File: src/rtl/mux_fault_diagnoser_if.sv
// Signal bundle between the mux fault diagnoser and the 2:1 mux under test.
// The slave side is the diagnoser. The master side is the harness or the mux.
interface mux_fault_diagnoser_if;
    logic       start;
    logic       s_out;
    logic       i0_out;
    logic       i1_out;
    logic [8:0] obs;
    logic       busy;
    logic       done;
    logic [8:0] candidates;
    logic [3:0] err_count;
    logic       fault_seen;

    modport master (
        output start, obs,
        input  s_out, i0_out, i1_out, busy, done, candidates, err_count, fault_seen
    );

    modport slave (
        input  start, obs,
        output s_out, i0_out, i1_out, busy, done, candidates, err_count, fault_seen
    );
endinterface

File: src/rtl/mux_fault_diagnoser.sv
// Steps the mux under test through all eight input vectors and checks its wires against golden values.
// On every mismatching vector, the candidate fault-location mask is narrowed.
module mux_fault_diagnoser #(
    parameter int SETTLE_CYCLES = 4
) (
    input  logic                   clk,
    input  logic                   rst_n,
    mux_fault_diagnoser_if.slave   bus
);

    typedef enum logic [1:0] {IDLE, SETTLE, SAMPLE, DONE} state_t;

    localparam logic [3:0] SETTLE_LAST = 4'(SETTLE_CYCLES - 1);

    state_t     state;
    logic [2:0] k;
    logic [3:0] cnt;
    logic       s_q, i0_q, i1_q;
    logic       busy_q, done_q;
    logic [8:0] candidates_q;
    logic [3:0] err_count_q;

    logic [8:0] diff;
    logic [8:0] narrowed;

    // The wire order is {g8..g0}. g8 is the mux output, and g6/g7 are its AND terms.
    function automatic logic [8:0] golden(input logic s, input logic i0, input logic i1);
        return {(i1 & s) | (i0 & ~s), i0 & ~s, i1 & s, ~s, s, s, s, i1, i0};
    endfunction

    function automatic logic [8:0] weight(input logic [3:0] idx);
        case (idx)
            4'd0:    return 9'b100000000;
            4'd1:    return 9'b010000000;
            4'd2:    return 9'b001000000;
            4'd3:    return 9'b001100000;
            4'd4:    return 9'b001010000;
            4'd5:    return 9'b001011000;
            4'd6:    return 9'b011100100;
            4'd7:    return 9'b101011010;
            default: return 9'b111111111;
        endcase
    endfunction

    function automatic logic [3:0] highest_bit(input logic [8:0] d);
        logic [3:0] idx;
        idx = 4'd0;
        for (int i = 0; i < 9; i++) begin
            if (d[i]) idx = 4'(i);
        end
        return idx;
    endfunction

    // NOTE: every signal gets a value on every path through always_comb, so no latch is inferred.
    always_comb begin
        diff     = bus.obs ^ golden(s_q, i0_q, i1_q);
        narrowed = candidates_q & weight(highest_bit(diff));
    end

    // NOTE: state is updated with non-blocking assignments only. Every register then sees pre-edge values.
    always_ff @(posedge clk or negedge rst_n) begin
        if (!rst_n) begin
            state        <= IDLE;
            k            <= 3'd0;
            cnt          <= 4'd0;
            s_q          <= 1'b0;
            i0_q         <= 1'b0;
            i1_q         <= 1'b0;
            busy_q       <= 1'b0;
            done_q       <= 1'b0;
            candidates_q <= 9'h1FF;
            err_count_q  <= 4'd0;
        end else begin
            done_q <= 1'b0;
            case (state)
                IDLE: begin
                    if (bus.start) begin
                        candidates_q       <= 9'h1FF;
                        err_count_q        <= 4'd0;
                        k                  <= 3'd0;
                        {i0_q, i1_q, s_q}  <= 3'd0;
                        cnt                <= 4'd0;
                        busy_q             <= 1'b1;
                        state              <= SETTLE;
                    end
                end
                SETTLE: begin
                    cnt <= cnt + 4'd1;
                    if (cnt == SETTLE_LAST) state <= SAMPLE;
                end
                SAMPLE: begin
                    if (diff != 9'd0) begin
                        candidates_q <= narrowed;
                        err_count_q  <= err_count_q + 4'd1;
                    end
                    if (k == 3'd7) begin
                        busy_q <= 1'b0;
                        done_q <= 1'b1;
                        state  <= DONE;
                    end else begin
                        k                 <= k + 3'd1;
                        {i0_q, i1_q, s_q} <= k + 3'd1;
                        cnt               <= 4'd0;
                        state             <= SETTLE;
                    end
                end
                DONE: state <= IDLE;
                default: state <= IDLE;
            endcase
        end
    end

    assign bus.s_out      = s_q;
    assign bus.i0_out     = i0_q;
    assign bus.i1_out     = i1_q;
    assign bus.busy       = busy_q;
    assign bus.done       = done_q;
    assign bus.candidates = candidates_q;
    assign bus.err_count  = err_count_q;
    assign bus.fault_seen = (err_count_q != 4'd0);

endmodule

File: src/flat_wrapper.sv
// flat-port wrapper written by rule: the top's interface ports become plain ports
module mux_fault_diagnoser_flat 
#(
    parameter int SETTLE_CYCLES = 4
)
  (clk, rst_n, bus_start, bus_obs, bus_s_out, bus_i0_out, bus_i1_out, bus_busy, bus_done, bus_candidates, bus_err_count, bus_fault_seen);
  mux_fault_diagnoser_if bus_i ();
  input  logic clk;
  input  logic rst_n;
  input wire logic [$bits(bus_i.start)-1:0] bus_start;
  input wire logic [$bits(bus_i.obs)-1:0] bus_obs;
  output wire logic [$bits(bus_i.s_out)-1:0] bus_s_out;
  output wire logic [$bits(bus_i.i0_out)-1:0] bus_i0_out;
  output wire logic [$bits(bus_i.i1_out)-1:0] bus_i1_out;
  output wire logic [$bits(bus_i.busy)-1:0] bus_busy;
  output wire logic [$bits(bus_i.done)-1:0] bus_done;
  output wire logic [$bits(bus_i.candidates)-1:0] bus_candidates;
  output wire logic [$bits(bus_i.err_count)-1:0] bus_err_count;
  output wire logic [$bits(bus_i.fault_seen)-1:0] bus_fault_seen;
  assign bus_i.start = bus_start;
  assign bus_i.obs = bus_obs;
  assign bus_s_out = bus_i.s_out;
  assign bus_i0_out = bus_i.i0_out;
  assign bus_i1_out = bus_i.i1_out;
  assign bus_busy = bus_i.busy;
  assign bus_done = bus_i.done;
  assign bus_candidates = bus_i.candidates;
  assign bus_err_count = bus_i.err_count;
  assign bus_fault_seen = bus_i.fault_seen;
  mux_fault_diagnoser #(.SETTLE_CYCLES(SETTLE_CYCLES)) u_core (.clk(clk), .rst_n(rst_n), .bus(bus_i));
endmodule
File: config.mk
export PLATFORM = asap7
export DESIGN_NAME = mux_fault_diagnoser_flat
export DESIGN_NICKNAME = d
export VERILOG_FILES = /design/src/rtl/mux_fault_diagnoser_if.sv /design/src/rtl/mux_fault_diagnoser.sv /design/src/flat_wrapper.sv
export SDC_FILE = /design/constraint.sdc
export NUM_CORES = 1
export LEC_CHECK = 0
export ABC_AREA = 1
export ABC_CLOCK_PERIOD_IN_PS = 295
export BUFFER_PORTS_ARGS = -buffer_cell BUFx2_ASAP7_75t_R
export CAP_MARGIN = 20
export CORE_MARGIN = 2
export CORE_UTILIZATION = 53
export CORNER = BC
export DETAILED_ROUTE_END_ITERATION = 10
export HOLD_SLACK_MARGIN = 6.0
export PLACE_DENSITY = 0.8
export SLEW_MARGIN = 20
export SYNTH_ARGS = -nofsm -noshare
export SYNTH_HDL_FRONTEND = slang
export SYNTH_SLANG_ARGS = --single-unit
export TNS_END_PERCENT = 10
File: constraint.sdc
# times in ps, capacitances in fF
create_clock -name clk -period 295 [get_ports clk]
set_input_delay 59 -clock clk [delete_from_list [all_inputs] [get_ports clk]]
set_output_delay 59 -clock clk [all_outputs]
set_load 0.5 [all_outputs]
# Word level (Yosys, flattened, before mapping)
# Memory sizes are Yosys's and may differ from the RTL's.
# Index checks and enable logic that the tools add are counted.
# totals
mem_count	1
rom_bits	64
ff_bits	27
output_inout_bits	19
word_cells	76
# mem_list
name	depth	word_bits	read_ports	rd_clocked_by_memory_dff	write_ports	line	text
(no name shown)	8	8	1	0	0	mux_fault_diagnoser.sv:32	case (idx)
# classes
n_addsub	3
bitwise_logic	6
n_reduce_logical	10
n_mux	36
n_eq_ne	10
# op_table
cell	count
two-way mux 4 bit	10
two-way mux 9 bit	3
one-hot mux 9 bit (2 select lines)	1
one-hot mux 4 bit (3 select lines)	1
AND reduction 3 bit	4
AND 9 bit	1
two-way mux 1 bit	9
nonzero test 9 bit	1
XOR 9 bit	1
adder 4 x 1 -> 4 bit, second input constant	2
one-hot mux 1 bit (2 select lines)	4
one-hot mux 2 bit (4 select lines)	1
one-hot mux 4 bit (2 select lines)	1
two-way mux 2 bit	3
two-way mux 3 bit	2
!= test 2 x 1 -> 1 bit, second input constant	3
one-hot mux 3 bit (2 select lines)	1
equality test 2 bit, second input constant	2
equality test 4 x 2 -> 1 bit, second input constant	1
!= test 2 bit, second input constant	2
nonzero test 4 bit	1
adder 3 x 1 -> 3 bit, second input constant	1
equality test 3 bit, second input constant	1
nonzero test 3 bit	1
other kinds (7)	8

# Longest topological paths before layout
# Gate-level depths: netlist of the first run.
# An unclocked memory read counts as a cell.
# depth
word_depth	17
mapped_depth	11
depth_no_buf	10

# Worst setup path after synthesis of the first run
# Ideal clock, no wire load.
# synth_timing
path_kind	reg-to-reg
start	register u_core.s_q (netlist: u_core.bus.s_out)
end	register u_core.candidates_q[7] (netlist: u_core.bus.candidates[7])
path_buffers	1
slack_ps	85.3
stages_incl_launch_ff	9
arrival_ps	194.3
t_required_ps	279.6
path_cell_list	DFFASRHQNx1 > BUFx12f > NOR2x2 > XOR2x1 > NOR3x2 > AOI211x1 > NAND2x1 > OAI21x1 > OAI21x1
# synth_via
elab_chain_cells	13
elab_cells_between_ends	20
# synth_rtl
element	line	text
start, declared	mux_fault_diagnoser.sv:18	logic s_q, i0_q, i1_q;
start signal, assigned	mux_fault_diagnoser.sv:102	{i0_q, i1_q, s_q} <= k + 3'd1;
XOR 9 bit *	mux_fault_diagnoser.sv:56	diff = bus.obs ^ golden(s_q, i0_q, i1_q);
two-way mux 4 bit (7 in a row)	mux_fault_diagnoser.sv:49	if (d[i]) idx = 4'(i);
memory (8 x 8 bit)	-	
two-way mux 9 bit	mux_fault_diagnoser.sv:32	
AND 9 bit	mux_fault_diagnoser.sv:57	narrowed = candidates_q & weight(highest_bit(diff));
two-way mux 9 bit	mux_fault_diagnoser.sv:92	if (diff != 9'd0) begin
one-hot mux 9 bit (2 select lines)	mux_fault_diagnoser.sv:75	case (state)
end signal, assigned	mux_fault_diagnoser.sv:93	candidates_q <= narrowed;
end, declared	mux_fault_diagnoser.sv:20	logic [8:0] candidates_q;
# Mark *: on every way between the ends. The rest lies on a longest branch, timed or not. The select of a mux whose other input is x is not followed.
# A chain may end at the register's enable or synchronous reset.

# Final worst setup path of the first run
# Same ends and word-level chain as after synthesis.

==> flow_summary.ini, run 1 <==
[run_status]
outcome = completed

[logic_synthesis]
avgSynthCellArea_sq_um = 0.139
yosysTopAreaCell = DFFASRHQNx1
synth.cell_area_sq_um = 23.3
synth_cell_type_count = 33
yosysSeqAreaShare_pct = 39.1
yosysWarnings = 1
synth_top_area_share_pct = 39.1
synth_seq_cells = 24
synth_area_leaders = DFFASRHQNx1, OAI21x1, INVx1
synthCells = 168

[worst_setup_path]
cp_data_required_time_ps = 320
cp-start-kind = register
cp_max_fo = 7
cp_data_arrival_time_ps = 272
slowest_stage = DFFASRHQNx1
worstSetupEndpointType = register
critPathMostFrequentCell = OAI21x1
path_buf_inv = 0
cpPeakStageDelay_ps = 78
crit_chain = NOR2x2 -> XOR2x1 -> NOR3x2 -> AOI211x1 -> NAND2x1 -> OAI21x1 -> OAI21x1
worstSetupPathType = register to register
crit_family = flip-flops

[detailed_routing]
drc = 0
drtAntennaViolNets = 0
first_pass_iters = 2
drtIter0Drc = 38
num_vias = 1590
wire_per_inst_microns = 1.62
via_per_inst = 5.91
drt_wl_total_microns = 436

[die]
dieArea_sq_um = 113
num_rows = 23
die_x_microns = 10.6
ios = 31
initial_core_util_pct = 57.3
core-area_sq_um = 40.6
die_y_microns = 10.6

[cells_and_area]
areaGrowthSynthToFinish_pct = 19.0
diodes = 0
fin_util_pct = 68.2
layout_commonest_cell = BUFx2
most-common-layout-cells = BUFx2, INVx1, DFFASRHQNx1, TIEHIx1, NOR2x1
drive_gt1_share_pct = 34.1
nNetsFinal = 236
nFillCells = 216

[cts]
cts_tree = built
cts_buffer_depth = 2
h-tree-depth = 1
cts_buffers = 3
cts.repair.resized = 0
clock_latency_ps = 37
clockRootBuffer = BUFx2
cts_setup_buffers = 0
clkSinkCount = 24
postCtsHoldBufs = 0
clk_pin_slew_ps = 32

[pwr]
power_frac_comb_pct = 61.3
p_sw_uw = 358
p_sw_share_pct = 45.9
peakVddDrop_mv = 7.35
p_clk_share_pct = 7.2
leakagePower_uw = 0.0138
intPower_uw = 422
power.density_mw_per_mm2 = 28200
seqPwrFrac_pct = 31.5

[job]
drv_cap = 0

[timing]
setup_viol_count_final = 0
tightest_slew_ps = 93.2
min_period_over_period_pct = 83.9
min_period_ps = 248
setup-tns-final_ps = 0
fmax_mhz = 4040
clock_skew_ps = 3.10
relSlewSlack_pct = 70.9
drv_slew = 0
rsz0062_at_grt = no
finalHoldViolations = 0

[global_routing]
grt_usage_pct = 4.93
grt_overflow = 0
grt_pass1_wl_microns = 723
grt_max_degree = 25
grt_pass1_vias = 1558

[place]
hpwl_microns = 366
place.gp.congestion = 0.521
io_buffers = 30

[worst_hold_path]
hold_path.class = input pin to async pin
==> layer usage <==
metal	vias to the layer above	wire, microns	global-route usage, %
M1	607	-	-
M6	0	0	0
M4	26	40	1.80
M3	86	231	10.7
M7	-	0	0
M2	871	146	9.72
M5	0	18	1.55
==> final timing paths <==
kind	from	end	slack, ps	depth (start not counted)
hold reg to reg	u_core.bus.busy	u_core.bus.busy	38	1
max in group asynchronous	rst_n	u_core.bus.candidates[6]	222	1
setup / recovery	u_core.bus.s_out	u_core.bus.candidates[7]	47	7
min in group clk	u_core.bus.busy	u_core.bus.busy	38	1
setup reg to reg	u_core.bus.s_out	u_core.bus.candidates[7]	47	7
hold / removal	rst_n	u_core.bus.done	33	1
==> cells in the mapped netlist <==
master	n
AO21x2	3
INVx2	1
INVx5	1
XNOR2x2	5
AND3x1	5
AOI21x1	6
OA22x2	1
OA21x2	10
NAND2x1	10
OR2x2	1
NOR2x1	16
AND2x2	6
OAI21x1	13
TIEHIx1	1
INVx1	32
NOR3x1	2
XOR2x2	6
OR4x1	1
INVx3	1
AOI221x1	1
XNOR2x1	1
DFFASRHQNx1	24
BUFx6f	1
AOI211x1	1
BUFx3	1
AND5x1	1
XOR2x1	1
NOR2x2	2
BUFx12f	1
NAND2x2	3
NOR3x2	1
NAND3x1	2
AO21x1	7
==> cell families after synthesis <==
group	share of synthesized area [%]
flops	39.1
other cells	0.188
compound gates	20.1
buf+inv	9.15
xor+xnor	9.09
simple gates	22.4
==> stage by stage <==
| step | setup WS, ps | power [uW] | hold slack [ps] | instances | area, sq um |
|---|---|---|---|---|---|
| final | 47.5 | 779 | 32.6 | 269 | 27.7 |
| after global routing | 37.3 | 811 | 30.8 | 269 | 27.7 |
| after CTS | 46.9 | 784 | 29.7 | 269 | 27.7 |
| after detailed placement | 52.5 | 730 | 38.4 | 265 | 27.4 |
| after global placement | 58.3 | 720 | 38.3 | 265 | 27.4 |
| after floorplan | 85.3 | 654 | 33.2 | 191 | 24.3 |
==> power groups by stage <==
stage / Combinational [uW] / Clock, uW / Sequential (uW)
finish: 478 / 56.2 / 245
global route: 502 / 60.2 / 249
CTS: 482 / 56.9 / 246
detailed placement: 480 / 0 / 249
global placement: 473 / 0 / 247
floorplan: 424 / 0 / 230
==> layout make-up <==
cell class	instances	area [sq um]	share of cell area, %
inverter	35	1.63	5.90
clock inverter	1	0.0729	0.263
clock buffer	3	0.219	0.790
sequential	24	9.10	32.9
timing repair buffer	31	2.27	8.21
tie	24	1.05	3.79
tap	46	1.34	4.84
multi-input combinational	105	12.0	43.3
==> registers in the layout, summed over array words and instances, names as in the netlist <==
signal / count
u_core.cnt: 4
u_core.bus.busy: 1
u_core.bus.i0_out: 1
u_core.bus.i1_out: 1
u_core.bus.err_count: 4
u_core.bus.s_out: 1
u_core.bus.done: 1
u_core.state: 2
u_core.bus.candidates: 9
Power figures use the tool's default switching activity.
==> run 2, diff against run 1 <==
--- a/config.mk
+++ b/config.mk
@@ -6,7 +6,7 @@
 export NUM_CORES = 1
 export LEC_CHECK = 0
 export ABC_AREA = 1
-export ABC_CLOCK_PERIOD_IN_PS = 295
+export ABC_CLOCK_PERIOD_IN_PS = 250
 export BUFFER_PORTS_ARGS = -buffer_cell BUFx2_ASAP7_75t_R
 export CAP_MARGIN = 20
 export CORE_MARGIN = 2
==> constraint.sdc (replaced) <==
# times in ps, capacitances in fF
create_clock -name clk -period 250 [get_ports clk]
set_input_delay 50 -clock clk [delete_from_list [all_inputs] [get_ports clk]]
set_output_delay 50 -clock clk [all_outputs]
set_load 0.5 [all_outputs]
==> run 2 against run 1 <==
Against the previous run: clock power increased by 16%; first-iteration DRC count decreased by 24%; via count decreased by 1.2%; die area unchanged; count of clock-buffer cells in the layout unchanged; utilization unchanged; clock skew increased by 1.0 ps; non-clock buffer count unchanged; cell area unchanged.
==> flow_summary.ini, run 2 (synthesized netlist as in run 1, its figures left out) <==
[place]
place.gp.congestion = 0.530
hpwl_microns = 361
io_buffers = 30

[timing]
drv_slew = 0
relSlewSlack_pct = 70.6
min_period_ps = 229
tightest_slew_ps = 94.0
setup_viol_count_final = 0
finalHoldViolations = 0
setup-tns-final_ps = 0
timing.hold.ws_ps = 21.4
clock_skew_ps = 4.15
min_period_over_period_pct = 91.6
rsz0062_at_grt = no
fmax_mhz = 4370

[cells_and_area]
largest_register_ffs = 9
nFillCells = 212
fin_util_pct = 68.2
areaGrowthSynthToFinish_pct = 19.0
drive_gt1_share_pct = 34.1
diodes = 0
layout_commonest_cell = BUFx2
most-common-layout-cells = BUFx2, INVx1, DFFASRHQNx1, TIEHIx1, NOR2x1
nNetsFinal = 236

[cts]
clock_latency_ps = 37
postCtsHoldBufs = 0
clk_pin_slew_ps = 30
cts_tree = built
cts_setup_buffers = 0
cts.repair.resized = 0
cts_buffers = 3
h-tree-depth = 1
clkSinkCount = 24
cts_buffer_depth = 2
clockRootBuffer = BUFx2

[detailed_routing]
drtAntennaViolNets = 0
first_pass_iters = 3
num_vias = 1571
drt_wl_total_microns = 433
drc = 0
via_per_inst = 5.84
wire_per_inst_microns = 1.61
drtIter0Drc = 29

[pwr]
peakVddDrop_mv = 9.07
power.density_mw_per_mm2 = 33100
leakagePower_uw = 0.0138

[worst_setup_path]
cp_data_arrival_time_ps = 253
path_depth = 8
crit_family = simple AND/OR/NAND/NOR gates
cp_data_required_time_ps = 274
critPathMostFrequentCell = OAI21x1
path_buf_inv = 1
worstSetupEndpointType = register
r2r_cells = 8
crit_chain = BUFx3 -> NOR2x2 -> XOR2x1 -> NOR3x2 -> AOI211x1 -> NAND2x1 -> OAI21x1 -> OAI21x1
cpPeakStageDelay_ps = 43
worstSetupPathType = register to register
cp_max_fo = 9
slowest_stage = DFFASRHQNx1
cp-start-kind = register

[worst_hold_path]
hold_path.class = input pin to async pin

[global_routing]
grt_max_degree = 25
grt_pass1_vias = 1539
grt_usage_pct = 4.93
grt_overflow = 0
grt_pass1_wl_microns = 715

[die]
die_y_microns = 10.6
num_rows = 23
die_x_microns = 10.6
initial_core_util_pct = 57.3
dieArea_sq_um = 113
ios = 31
core-area_sq_um = 40.6

[job]
drv_cap = 0

[run_status]
outcome = completed
==> run 2: path summary, 6_finish.rpt <==
check / from / endpoint / slack (ps)
worst min register to register: u_core.bus.busy / u_core.bus.busy / 38
worst min-delay path: rst_n / u_core.bus.s_out / 21
worst max-delay path: u_core.bus.s_out / u_core.bus.candidates[7] / 21
min in group clk: u_core.bus.busy / u_core.bus.busy / 38
max in group asynchronous: rst_n / u_core.bus.candidates[4] / 184
worst max register to register: u_core.bus.s_out / u_core.bus.candidates[7] / 21
==> run 2: area by class of cell <==
class / count / area [sq um] / area share (%)
Multi-Input combinational cell: 105 / 12.0 / 43.3
Sequential cell: 24 / 9.10 / 32.9
Timing Repair Buffer: 31 / 2.27 / 8.21
Inverter: 35 / 1.63 / 5.90
Tap cell: 46 / 1.34 / 4.84
Tie cell: 24 / 1.05 / 3.79
Clock buffer: 3 / 0.219 / 0.790
Clock inverter: 1 / 0.0729 / 0.263
==> run 2: where the power goes <==
part / switching [uW] / internal (uW) / leakage, uW
registers: 53.9 / 222 / 0.00277
logic: 319 / 256 / 0.0108
clock network: 46.6 / 18.8 / 0.000179
==> run 2: layer usage <==
layer	wire (microns)	vias up	track usage, %
M1	-	608	-
M6	0	0	0
M7	0	-	0
M2	143	859	9.05
M5	27	0	2.37
M3	226	83	10.7
M4	36	21	1.84
==> run 2: per-stage QoR <==
step / instance area (sq um) / total power (uW) / worst slack (ps) / instances
6_report: 27.7 / 916 / 21.0 / 269
3_5_place_dp: 27.4 / 858 / 26.7 / 265
4_1_cts: 27.7 / 922 / 21.8 / 269
2_1_floorplan: 24.3 / 772 / 40.3 / 191
5_1_grt: 27.7 / 955 / 13.9 / 269
3_3_place_gp: 27.4 / 849 / 30.2 / 265
==> run 3, diff against run 2 <==
--- a/config.mk
+++ b/config.mk
@@ -9,7 +9,7 @@
 export ABC_CLOCK_PERIOD_IN_PS = 250
 export BUFFER_PORTS_ARGS = -buffer_cell BUFx2_ASAP7_75t_R
 export CAP_MARGIN = 20
-export CORE_MARGIN = 2
+export CORE_MARGIN = 1.2
 export CORE_UTILIZATION = 53
 export CORNER = BC
 export DETAILED_ROUTE_END_ITERATION = 10
==> run 3 against run 2 <==
Against the previous run: total power is 0.35% higher; sequential cell count stayed put; fmax is 1.3% lower; sequential power hardly changed; utilization stayed put; sequential share of layout area stayed put; wire length is 3.2% lower; critical path depth stayed put; final cell count stayed put; combinational power hardly changed; worst hold slack better by 0.60 ps; die area is 28% lower; critical endpoint is now u_core.bus.err_count[0].
==> flow_summary.ini, run 3 (synthesized netlist as in run 1, its figures left out) <==
[cts]
cts.repair.resized = 0
cts_buffers = 3
cts_setup_buffers = 0
clk_pin_slew_ps = 33
clkSinkCount = 24
cts_buffer_depth = 2
cts_tree = built
h-tree-depth = 1
clock_latency_ps = 37
postCtsHoldBufs = 0
clockRootBuffer = BUFx2

[pwr]
peakVddDrop_mv = 9.03
power.density_mw_per_mm2 = 33200
fin_total_pwr_uw = 919
leakagePower_uw = 0.0138

[timing]
drv_slew = 0
rsz0062_at_grt = no
fmax_mhz = 4310
tightest_slew_ps = 93.0
setup_viol_count_final = 0
min_period_over_period_pct = 92.8
min_period_ps = 232
finalHoldViolations = 0
relSlewSlack_pct = 70.9
setup-tns-final_ps = 0
clock_skew_ps = 3.67

[detailed_routing]
drt_wl_total_microns = 419
first_pass_iters = 2
drtIter0Drc = 9
num_vias = 1583
via_per_inst = 5.88
wire_per_inst_microns = 1.56
drtAntennaViolNets = 0
drc = 0

[worst_setup_path]
worstSetupPathType = register to register
crit_chain = INVx1 -> NOR2x1 -> NAND3x1 -> NOR2x1 -> INVx1 -> OAI21x1 -> INVx1 -> OA21x2
worstSetupEndpointType = register
cp-start-kind = register
slowest_stage = DFFASRHQNx1
cp_data_arrival_time_ps = 257
cp_data_required_time_ps = 275
crit_family = simple AND/OR/NAND/NOR gates
path_buf_inv = 3
cp_max_fo = 9
critPathMostFrequentCell = INVx1
cpPeakStageDelay_ps = 55

[worst_hold_path]
hold_path.class = input pin to async pin

[die]
ios = 31
die_x_microns = 9.03
initial_core_util_pct = 57.3
die_y_microns = 9.03
dieArea_sq_um = 81.5
core-area_sq_um = 40.6
num_rows = 23

[place]
dp_cells = 265
dpl_cell_area_sq_um = 27.4
io_buffers = 30
hpwl_microns = 352
place.gp.congestion = 0.520

[cells_and_area]
largest_register_ffs = 9
layout_commonest_cell = BUFx2
areaGrowthSynthToFinish_pct = 19.0
final_cells = 269
nFillCells = 228
nNetsFinal = 236
fin_area_sq_um = 27.7
drive_gt1_share_pct = 34.1
multi_input_area_sq_um = 12.0
diodes = 0
most-common-layout-cells = BUFx2, INVx1, DFFASRHQNx1, TIEHIx1, NOR2x1
final-seq-area_sq_um = 9.10

[global_routing]
grt_overflow = 0
grt_pass1_wl_microns = 700
grt_usage_pct = 6.81
grt_max_degree = 25
grt_pass1_vias = 1553

[run_status]
outcome = completed

[job]
drv_cap = 0
[run 3: cell counts in the layout (fill, tap and decap cells not counted)]
Identical to the previous run, type by type.
[run 3: final timing paths]
path | start | end | slack (ps) | depth (start not counted)
worst max-delay path | u_core.state[0] | u_core.bus.err_count[0] | 18 | 8
worst max register to register | u_core.state[0] | u_core.bus.err_count[0] | 18 | 8
max in group asynchronous | rst_n | u_core.bus.candidates[1] | 188 | 1
worst min register to register | u_core.bus.busy | u_core.bus.busy | 39 | 1
worst min-delay path | rst_n | u_core.cnt[0] | 22 | 1
min in group clk | u_core.bus.busy | u_core.bus.busy | 39 | 1
[run 3: power breakdown]
group / switching (uW) / internal (uW)
clock network: 47.1 / 18.9
logic: 321 / 256
registers: 54.2 / 222
[run 3: stage by stage]
step / setup WS (ps) / utilization (%) / hold slack (ps)
final: 18.0 / 68.2 / 22.0
after global routing: 8.48 / 68.2 / 20.3
after CTS: 21.6 / 68.2 / 21.6
after detailed placement: 28.1 / 67.5 / 38.6
after global placement: 30.2 / 67.5 / 38.3
after floorplan: 40.3 / - / 24.2
[run 3: per-layer routing]
layer / wire length (microns) / track usage, %
M6: 0 / 0
M5: 17 / 2.21
M7: 0 / 0
M4: 31 / 2.07
M2: 138 / 12.6
M3: 232 / 16.0
[run 3: area by class of cell]
class | count | area share (%)
Clock buffer | 3 | 0.790
Clock inverter | 1 | 0.263
Inverter | 35 | 5.90
Multi-Input combinational cell | 105 | 43.3
Sequential cell | 24 | 32.9
Tap cell | 46 | 4.84
Tie cell | 24 | 3.79
Timing Repair Buffer | 31 | 8.21
[run 3: worst reg2reg max path: cells and delay by family (launching register included)]
| family | cells | stage delay [ps] |
|---|---|---|
| buf+inv | 3 | 53 |
| compound gates | 2 | 45 |
| flops | 1 | 55 |
| simple gates | 3 | 66 |
